--- src/rtl/timer_countdown_core.sv ---
// Countdown engine for the timer: loads six clamped BCD set-point digits from the editor,
// counts them down at one tick per CLK_HZ cycles, and holds an alarm for ALARM_SEC ticks.
module timer_countdown_core #(
  parameter int CLK_HZ    = 100_000_000,
  parameter int ALARM_SEC = 10
) (
  input  logic       clk,
  input  logic       rst,
  input  logic       a,
  input  logic       btn,
  input  logic       start_stop,
  input  logic       clear,
  input  logic [3:0] n_sec0,
  input  logic [3:0] n_sec1,
  input  logic [3:0] n_min0,
  input  logic [3:0] n_min1,
  input  logic [3:0] n_hrs0,
  input  logic [3:0] n_hrs1,
  output logic [3:0] t_sec0,
  output logic [3:0] t_sec1,
  output logic [3:0] t_min0,
  output logic [3:0] t_min1,
  output logic [3:0] t_hrs0,
  output logic [3:0] t_hrs1,
  output logic       running,
  output logic       alarm,
  output logic       done,
  output logic [2:0] state
);

  typedef enum logic [2:0] {
    IDLE  = 3'd0,
    EDIT  = 3'd1,
    RUN   = 3'd2,
    PAUSE = 3'd3,
    ALARM = 3'd4
  } state_t;

  localparam int PW = (CLK_HZ > 1) ? $clog2(CLK_HZ) : 1;
  localparam int AW = (ALARM_SEC > 0) ? $clog2(ALARM_SEC + 1) : 1;
  // Index 0 is sec0 ... index 5 is hrs1.
  localparam logic [5:0][3:0] DIGIT_MAX = {4'd2, 4'd9, 4'd5, 4'd9, 4'd5, 4'd9};

  state_t               state_q, state_d;
  logic [5:0][3:0]      t_q, t_d;
  logic [PW-1:0]        presc_q, presc_d;
  logic [AW-1:0]        alarm_cnt_q, alarm_cnt_d;
  logic                 running_q, running_d;
  logic                 alarm_q, alarm_d;
  logic                 done_q, done_d;

  logic [5:0][3:0]      n_in;
  logic [5:0][3:0]      n_clamped;
  logic [5:0][3:0]      t_dec;
  logic [5:0]           borrow;
  logic                 tick;
  logic                 edit_req;

  assign n_in     = {n_hrs1, n_hrs0, n_min1, n_min0, n_sec1, n_sec0};
  assign edit_req = a && btn;
  assign tick     = ((state_q == RUN) || (state_q == ALARM)) && (presc_q == PW'(CLK_HZ - 1));
  assign borrow[0] = 1'b1;

  // Per-digit clamp and ripple-borrow decrement; a zero digit that borrows wraps to its max.
  for (genvar gi = 0; gi < 6; gi++) begin : g_digit
    assign n_clamped[gi] = (n_in[gi] > DIGIT_MAX[gi]) ? DIGIT_MAX[gi] : n_in[gi];
    assign t_dec[gi]     = !borrow[gi]      ? t_q[gi] :
                           (t_q[gi] == 4'd0) ? DIGIT_MAX[gi] : t_q[gi] - 4'd1;
    if (gi < 5) begin : g_borrow
      assign borrow[gi+1] = borrow[gi] && (t_q[gi] == 4'd0);
    end
  end

  always_comb begin
    state_d     = state_q;
    t_d         = t_q;
    presc_d     = presc_q;
    alarm_cnt_d = alarm_cnt_q;
    done_d      = 1'b0;

    if ((state_q == RUN) || (state_q == ALARM)) begin
      presc_d = tick ? '0 : presc_q + PW'(1);
    end

    unique case (state_q)
      IDLE: begin
        if (clear) begin
          t_d = '0;
        end else if (edit_req) begin
          state_d = EDIT;
        end else if (start_stop && (t_q != '0)) begin
          state_d = RUN;
          presc_d = '0;
        end
      end
      EDIT: begin
        t_d = n_clamped;
        if (!edit_req) state_d = IDLE;
      end
      RUN: begin
        if (clear) begin
          state_d = IDLE;
          t_d     = '0;
        end else if (start_stop) begin
          state_d = PAUSE;
          presc_d = presc_q;
        end else if (tick) begin
          t_d = t_dec;
          if (t_dec == '0) begin
            state_d     = ALARM;
            done_d      = 1'b1;
            alarm_cnt_d = '0;
          end
        end
      end
      PAUSE: begin
        if (clear) begin
          state_d = IDLE;
          t_d     = '0;
        end else if (edit_req) begin
          state_d = EDIT;
        end else if (start_stop) begin
          state_d = RUN;
          presc_d = '0;
        end
      end
      ALARM: begin
        if (clear) begin
          state_d = IDLE;
          t_d     = '0;
        end else if (edit_req) begin
          state_d = EDIT;
        end else if (start_stop) begin
          state_d = IDLE;
        end else if (tick) begin
          alarm_cnt_d = alarm_cnt_q + AW'(1);
          if (alarm_cnt_d == AW'(ALARM_SEC)) state_d = IDLE;
        end
      end
      default: state_d = IDLE;
    endcase

    // Prescaler only matters in RUN/ALARM; park it at zero elsewhere except the PAUSE freeze.
    if ((state_d == IDLE) || (state_d == EDIT)) presc_d = '0;

    running_d = (state_d == RUN);
    alarm_d   = (state_d == ALARM);
  end

  always_ff @(posedge clk or posedge rst) begin
    if (rst) begin
      state_q     <= IDLE;
      t_q         <= '0;
      presc_q     <= '0;
      alarm_cnt_q <= '0;
      running_q   <= 1'b0;
      alarm_q     <= 1'b0;
      done_q      <= 1'b0;
    end else begin
      state_q     <= state_d;
      t_q         <= t_d;
      presc_q     <= presc_d;
      alarm_cnt_q <= alarm_cnt_d;
      running_q   <= running_d;
      alarm_q     <= alarm_d;
      done_q      <= done_d;
    end
  end

  assign {t_hrs1, t_hrs0, t_min1, t_min0, t_sec1, t_sec0} = t_q;
  assign running = running_q;
  assign alarm   = alarm_q;
  assign done    = done_q;
  assign state   = state_q;

endmodule

--- config.mk ---
export PLATFORM = asap7
export DESIGN_NAME = timer_countdown_core
export DESIGN_NICKNAME = d
export VERILOG_FILES = /design/src/rtl/timer_countdown_core.sv
export SDC_FILE = /design/constraint.sdc
export NUM_CORES = 1
export LEC_CHECK = 0
export ABC_AREA = 1
export ABC_CLOCK_PERIOD_IN_PS = 620
export BUFFER_PORTS_ARGS = -buffer_cell BUFx2_ASAP7_75t_R
export CORE_MARGIN = 3
export CORE_UTILIZATION = 25
export CORNER = BC
export CTS_CLUSTER_SIZE = 40
export DETAILED_ROUTE_END_ITERATION = 8
export SLEW_MARGIN = 20
export SYNTH_ARGS = -nofsm -noshare
export SYNTH_HDL_FRONTEND = slang
export SYNTH_SLANG_ARGS = --single-unit
--- constraint.sdc ---
# times in ps, capacitances in fF
create_clock -name clk -period 620 [get_ports clk]
set_input_delay 62 -clock clk [delete_from_list [all_inputs] [get_ports clk]]
set_output_delay 62 -clock clk [all_outputs]
set_load 5 [all_outputs]
* Yosys cells after proc, flatten, opt, wreduce, memory -nomap -nowiden
Cells that the tools add are included.
** Word-level totals
- Register bits :: 61
- Word-level logic and storage cells :: 136
** Cells by class
- Add/sub/neg operators :: 8
- Order comparisons :: 6
- Equality and inequality tests :: 21
- Muxes and demuxes :: 65
- Reductions and logical operators :: 24
** Operators with widths (number)
- two-way mux 27 bit :: 11
- two-way mux 4 bit :: 25
- two-way mux 24 bit :: 4
- one-hot mux 27 bit (3 select lines) :: 1
- one-hot mux 24 bit (3 select lines) :: 1
- two-way mux 3 bit :: 16
- adder 27 x 1 -> 27 bit, second input constant :: 1
- equality test 27 bit, second input constant :: 1
- zero test 24 bit :: 1
- zero test 4 bit :: 6
- nonzero test 24 bit :: 1
- subtractor 4 x 1 -> 4 bit, second input constant :: 6
- one-hot mux 3 bit (5 select lines) :: 1
- != test 2 bit, second input constant :: 7
- > comparator 4 bit, second input constant :: 3
- equality test 3 x 2 -> 1 bit, second input constant :: 3
- AND reduction 9 bit :: 1
- > comparator 4 x 3 -> 1 bit, second input constant :: 2
- one-hot mux 4 bit (2 select lines) :: 1
- logical AND 1 bit :: 7
- equality test 3 x 1 -> 1 bit, second input constant :: 2
- equality test 3 bit, second input constant :: 2
- zero test 3 bit :: 2
- != test 3 bit, second input constant :: 2
- other kinds (11) :: 17

* Depth between registers and ports, before layout
Gate-level depths: netlist of run 1.
- Depth after elaboration :: 15
- Gate-level depth with buffers :: 16

* Least setup slack after synthesis of run 1
OpenSTA, ideal clock, no wires.
- Kind :: flip-flop to flip-flop
- Start point :: reg alarm (netlist name)
- End point :: reg presc_q[1]
- Setup time :: 15.1 ps
- Data arrival time :: 303.2 ps
- Setup slack :: 301.7 ps
- Stages on the path, launching flop included :: 16
- Clock period less this slack :: 318.3 ps
- Path through :: DFFASRHQNx1 > INVx2 > NOR2x1 > NAND2x2 > NAND2x1 > NAND2x1 > NOR2x1 > INVx1 > NOR2x1 > AND2x2 > INVx1 > NOR3x1 > OAI21x1 > NOR2x2 > BUFx12f > OAI21x1
** RTL lines
- end signal: assignment :: line 162 : presc_q <= presc_d;
- end: declaration :: line 46 : logic [PW-1:0] presc_q, presc_d;

* Final worst setup path of run 1
- Start point :: reg t_q, in the netlist t_sec0[0]
- End point :: reg presc_q[14]
** On the way
- Word-level cells in the longest chain between the ends :: 15
** Ends and longest elaborated chain
- start: declaration :: line 45 : logic [5:0][3:0] t_q, t_d;
- start signal: assignment :: line 161 : t_q <= t_d;
- branches (longest 11 deep; another with subtractor 4 x 1 -> 4 bit)
- one-hot mux 3 bit (5 select lines) (*) :: line 85 : unique case (state_q)
- named net state_d[1] :: line 44 : state_t state_q, state_d;
- equality test 3 x 1 -> 1 bit / zero test 3 bit (equally long branches) :: line 144 : if ((state_d == IDLE) || (state_d == EDIT)) presc_d = '0;
- logical OR 1 bit (*) :: line 144
- != test 4 x 3 -> 1 bit (no line) / two-way mux 27 bit (equally long branches)
Mark *: on every way through the listed nets, which the timed path passes.
A chain may end at the register's enable or synchronous reset.

==> results.yml, run 1 <==
status:
  outcome: "completed"
die:
  ios: 60
  die_h_um: 23.4
  die_area_um2: 548
  rows: 63
  initial_core_util_pct: 25.7
  die_w_um: 23.4
  core_area_um2: 295
clocking:
  ctsLongestPathBuffers: 2
  clk_pin_slew_worst_paths_ps: 15
  post-cts-setup-buffers: 0
  clock_sinks: 60
  cts_tree: "built"
  cts-hold-fix-buffers: 0
  post_cts_resized: 0
  cts_root_buf: "BUFx4"
  htreeDepth: 3
  clkLatencyLatePin_ps: 48
  cts_buffers: 9
setup_path:
  r2r_end: "presc_q[14]"
  rrSetupSlack_ps: 247
  start_kind: "register"
  r2r_start: "t_sec0[0]"
  reg2regPathDepth: 13
  path_buf_inv: 0
  crit_chain: "NAND2x2, NOR2x2, NAND2x2, NOR2x2, NAND2x2, NOR2x2, OAI21x1, NOR3x1, NAND2x2, NOR3x1, OAI21x1, NOR2x2, OAI21x1"
  cp_max_fo: 26
  crit_path_top_delay_cell: "DFFASRHQNx1"
  required_ps: 653
  cp_top_family: "simple AND/OR/NAND/NOR gates"
  arrival_ps: 405
  criticalPathCategory: "register to register"
  slowest_delay_ps: 62
  cp-end-kind: "register"
detailed_routing:
  wl_m2_um: 767
  drt_first_pass_iters: 4
  routed_wl_um: 1750
  ant_nets: 0
  vias: 5462
  drc_errors: 0
  dr.first_iter.drc_count: 87
  dr_wl_m3_um: 795
  viasPerCell: 6.40
  wl_per_cell_um: 2.05
  route.m4.wl_um: 131
worst_hold_path:
  hold_class: "primary input to register"
  worstHoldPathCells: 2
  hold_end: "t_hrs0[1]"
  holdCritStartpoint: "n_hrs0[1]"
sta:
  rsz0062_at_grt: "false"
  skew_ps: 3.27
  hold_viol: 0
  holdWs_ps: 31.6
  min_period_over_period_pct: 60.1
  drv_slew: 0
  post-route-min-period_ps: 373
  timing.setup.tns_ps: 0
  finalSetupViolCount: 0
  relSlewSlack_pct: 29.5
  tightest_slew_ps: 226
  max_freq_mhz: 2680
final_layout:
  drive_gt1_share_pct: 23.1
  multiInputGateArea_um2: 46.7
  fillCellCount: 1415
  final_core_util_pct: 29.3
  area.sequential_um2: 22.7
  layout.nets: 753
  num_antenna_cells: 0
  stdcell_count: 853
  syn2layout_area_growth_pct: 14.2
placement:
  portBuffers: 59
  hpwl_um: 1380
  gp_congestion: 0.532
  dp.cells: 838
synth:
  synth_top_cell_by_area: "DFFASRHQNx1"
  synth.top_cells.by_area: "DFFASRHQNx1 30%, NAND2x1 9.4%, NOR2x1 7.9%, OAI21x1 6.9%, INVx1 5.6%"
  async_reset_ff_share_pct: 100
  syn_avg_cell_area_um2: 0.124
  synth_cells: 609
  yosysMostFrequentCell: "INVx1"
  synth-warning-count: 1
  synthFlopType: "DFFASRHQNx1"
  synth.top_cell.area_share_pct: 30.0
  synth.yosys.seq_area_share_pct: 30.0
  synth_seq_cells: 60
  synth.cells.most_frequent: "97 x INVx1, 81 x NAND2x1, 68 x NOR2x1"
  synth_area_um2: 75.7
  ys_types: 42
global_routing:
  use_m3_pct: 7.05
  track_usage_pct: 3.87
  overflow: 0
  grt_pass1_wl_um: 2730
  busiest_layer: "M2"
  grt.m4_usage_pct: 1.38
  grt_max_degree: 61
  grt_pass1_vias: 5014
  gr-usage-m2_pct: 9.34
power:
  power.density_mw_per_mm2: 9940
  ir_drop_v: 0.00267
  power.leakage_nw: 44.4
  finalPower_uw: 859
job:
  maxCapViolCount: 0
[worst max path at each step]
| stage | startpoint | endpoint | cells past startpoint | slack, ps |
|---|---|---|---|---|
| 2_1_floorplan | alarm | presc_q[1] | 15 | 302 |
| 3_3_place_gp | start_stop | t_sec0[3] | 11 | 251 |
| 3_5_place_dp | start_stop | t_sec0[3] | 11 | 247 |
| 4_1_cts | alarm | t_sec0[3] | 10 | 250 |
| 5_1_grt | t_sec0[0] | presc_q[12] | 13 | 232 |
| 6_report | t_sec0[0] | presc_q[14] | 13 | 247 |
[state kept, by name, summed over array words and instances (netlist names)]
register and cells:
t_hrs0 4, presc_q 27, done 1, t_min0 4, state 2, t_min1 4, alarm_cnt_q 4, t_sec0 4
running 1, alarm 1, t_sec1 4, t_hrs1 4
[final cells by class]
class	count	area share (%)
Multi-Input combinational cell	432	54.1
Sequential cell	60	26.3
Inverter	100	5.13
Timing Repair Buffer	60	5.08
Tap cell	126	4.25
Tie cell	60	3.03
Clock buffer	13	1.96
Clock inverter	2	0.202
[cell families after synthesis]
logic type,after synthesis,share of synthesized area [%]
simple gates,283,37.6
flops,60,30.0
xor+xnor,23,4.87
buf+inv,116,8.15
other cells,1,0.0578
compound gates,126,19.3
[stage by stage]
stage / instance area, µm² / setup slack (ps)
2_1_floorplan: 78.3 / 302
3_3_place_gp: 84.6 / 251
3_5_place_dp: 84.6 / 247
4_1_cts: 86.5 / 250
5_1_grt: 86.5 / 232
6_report: 86.5 / 247
[placed cells by master (no fill, tap or decap), types with 13 or more instances in the layout]
cell type / instances
AO21x1: 22
OA21x2: 13
NAND3x1: 20
AND3x1: 29
OR4x1: 14
TIEHIx1: 60
INVx1: 96
XOR2x2: 20
DFFASRHQNx1: 60
AOI21x1: 19
NOR2x1: 68
OAI21x1: 45
BUFx2: 60
NOR3x1: 13
NAND2x1: 81
AND2x2: 30
[layer usage]
layer / share of wire [%] / up-vias
M7: 0 / -
M6: 0 / 0
M5: 3.2 / 0
M4: 7.5 / 36
M3: 45 / 233
M2: 44 / 3033
M1: - / 2160
[power breakdown]
part | internal, mW | switching, mW
sequential | 0.129 | 0.0349
clock | 0.0709 | 0.0580
combinational | 0.195 | 0.371
total | 0.395 | 0.464
Note: power is estimated with default switching activity, not from simulation.
==> run 2: changes to the inputs <==
- ABC_CLOCK_PERIOD_IN_PS: 620 -> 310
- clock period: 620 -> 310 ps (I/O delays scaled with it)
==> results.yml, run 2 (synthesis results as in run 1) <==
status:
  outcome: "completed"
power:
  power.leakage_nw: 47.3
  pwr-share-clk_pct: 12.8
  p_comb_share_pct: 69.9
  internal-power_uw: 844
  p_sw_share_pct: 52.9
  pwr-share-seq_pct: 17.3
  ir_drop_v: 0.00647
  power.density_mw_per_mm2: 20200
  switchingPower_uw: 949
sta:
  finalSetupViolCount: 0
  drv_slew: 0
  timing.setup.tns_ps: 0
  min_period_over_period_pct: 96.4
  skew_ps: 3.25
  tightest_slew_ps: 223
  relSlewSlack_pct: 30.3
  hold_viol: 0
  post-route-min-period_ps: 299
  max_freq_mhz: 3350
final_layout:
  largest_register: "presc_q"
  final_core_util_pct: 30.2
  largest_reg_flops: 27
  num_antenna_cells: 0
  fillCellCount: 1415
  layout_common_cells: "96 x INVx1, 80 x NAND2x1, 67 x NOR2x1, 63 x BUFx2"
  syn2layout_area_growth_pct: 17.5
  final_common_cell: "INVx1"
  drive_gt1_share_pct: 26.3
  layout.nets: 782
die:
  core_area_um2: 295
  die_w_um: 23.4
  rows: 63
  die_area_um2: 548
  die_h_um: 23.4
  initial_core_util_pct: 25.7
  ios: 60
clocking:
  htreeDepth: 3
  cts_tree: "built"
  cts_root_buf: "BUFx4"
  clk_pin_slew_worst_paths_ps: 15
  ctsLongestPathBuffers: 2
  clock_sinks: 60
  clkLatencyLatePin_ps: 47
  cts_buffers: 9
setup_path:
  cp_max_fo: 12
  arrival_ps: 332
  criticalPathCategory: "register to register"
  slowest_delay_ps: 55
  crit_chain: "INVx3, NOR2x2, NAND2x2, NAND2x1, NAND2x2, NOR2x1, INVx1, NOR2x1, AND2x2, INVx1, NOR3x1, OAI21x1, NOR2x2, BUFx4f, OAI21x1"
  start_kind: "register"
  required_ps: 343
  cp-end-kind: "register"
  crit_path_top_delay_cell: "DFFASRHQNx1"
detailed_routing:
  routed_wl_um: 1840
  vias: 5679
  route.m4.wl_um: 125
  drc_errors: 0
  viasPerCell: 6.44
  wl_m2_um: 779
  ant_nets: 0
  dr_wl_m3_um: 854
  wl_per_cell_um: 2.08
  drt_first_pass_iters: 4
  dr.first_iter.drc_count: 142
job:
  maxCapViolCount: 0
placement:
  gp_congestion: 0.542
  hpwl_um: 1440
  portBuffers: 59
worst_hold_path:
  hold_class: "primary input to register"
global_routing:
  grt_pass1_wl_um: 2840
  overflow: 0
  grt_max_degree: 61
  track_usage_pct: 4.03
  grt_pass1_vias: 5142
run 2: final timing paths:
kind                           start  cells after the start  slack, ps             end
max                            alarm                     15         11     presc_q[23]
min                        n_hrs1[0]                      4          8       t_hrs1[0]
max reg2reg                    alarm                     15         11     presc_q[23]
min reg2reg                t_hrs1[3]                      1         46       t_hrs1[3]
max in group asynchronous        rst                      2        234  alarm_cnt_q[3]
min in group asynchronous        rst                      2         31     presc_q[18]
run 2: per-layer routing:
metal	track usage [%]	vias up	share of wire, %
M2	9.43	3198	42
M1	-	2218	-
M6	0	0	0
M4	1.29	37	6.8
M7	0	-	0
M5	1.34	0	4.2
M3	7.54	226	46
run 2: final cells by class:
class | instances | area [µm²] | share of cell area, %
Inverter | 100 | 4.45 | 5.00
Timing Repair Buffer | 89 | 6.97 | 7.84
Sequential cell | 60 | 22.7 | 25.6
Clock inverter | 1 | 0.0729 | 0.0820
Clock buffer | 14 | 1.55 | 1.74
Tie cell | 60 | 2.62 | 2.95
Tap cell | 126 | 3.67 | 4.13
Multi-Input combinational cell | 432 | 46.9 | 52.7
run 2: worst max-delay path, delay by kind of cell, from the launching register on:
kind,cells,cell delay (ps)
AOI/OAI and AO/OA,2,30
buffers and inverters,4,60
DFF,1,55
and+or+nand+nor,9,130
run 2: repair_timing:
| action | CTS | global route |
|---|---|---|
| resized for setup | 0 | 3 |
| endpoints found under the setup margin | 0 | 27 |
| setup buffers | 0 | 6 |
| hold buffers | 1 | 0 |
| hold endpoints to repair | 1 | 0 |
run 2: power by group through the flow:
stage / clock network [mW] / logic (mW) / registers, mW
final: 0.230 / 1.25 / 0.310
after global routing: 0.245 / 1.31 / 0.313
after CTS: 0.234 / 1.23 / 0.311
after detailed placement: 0 / 1.23 / 0.316
after global placement: 0 / 1.23 / 0.316
after floorplan: 0 / 1.05 / 0.313
run 2: stage by stage:
stage | cells | total power, mW | setup slack, ps | instance area, µm² | hold WS [ps]
6_report | 882 | 1.79 | 11.1 | 88.9 | 7.67
5_1_grt | 882 | 1.87 | -0.0240 | 88.9 | 3.92
4_1_cts | 876 | 1.78 | 6.03 | 88.3 | 4.52
3_5_place_dp | 860 | 1.54 | 8.77 | 86.6 | 45.1
3_3_place_gp | 860 | 1.54 | 9.39 | 86.6 | 45.2
2_1_floorplan | 668 | 1.36 | -4.53 | 78.4 | 38.1
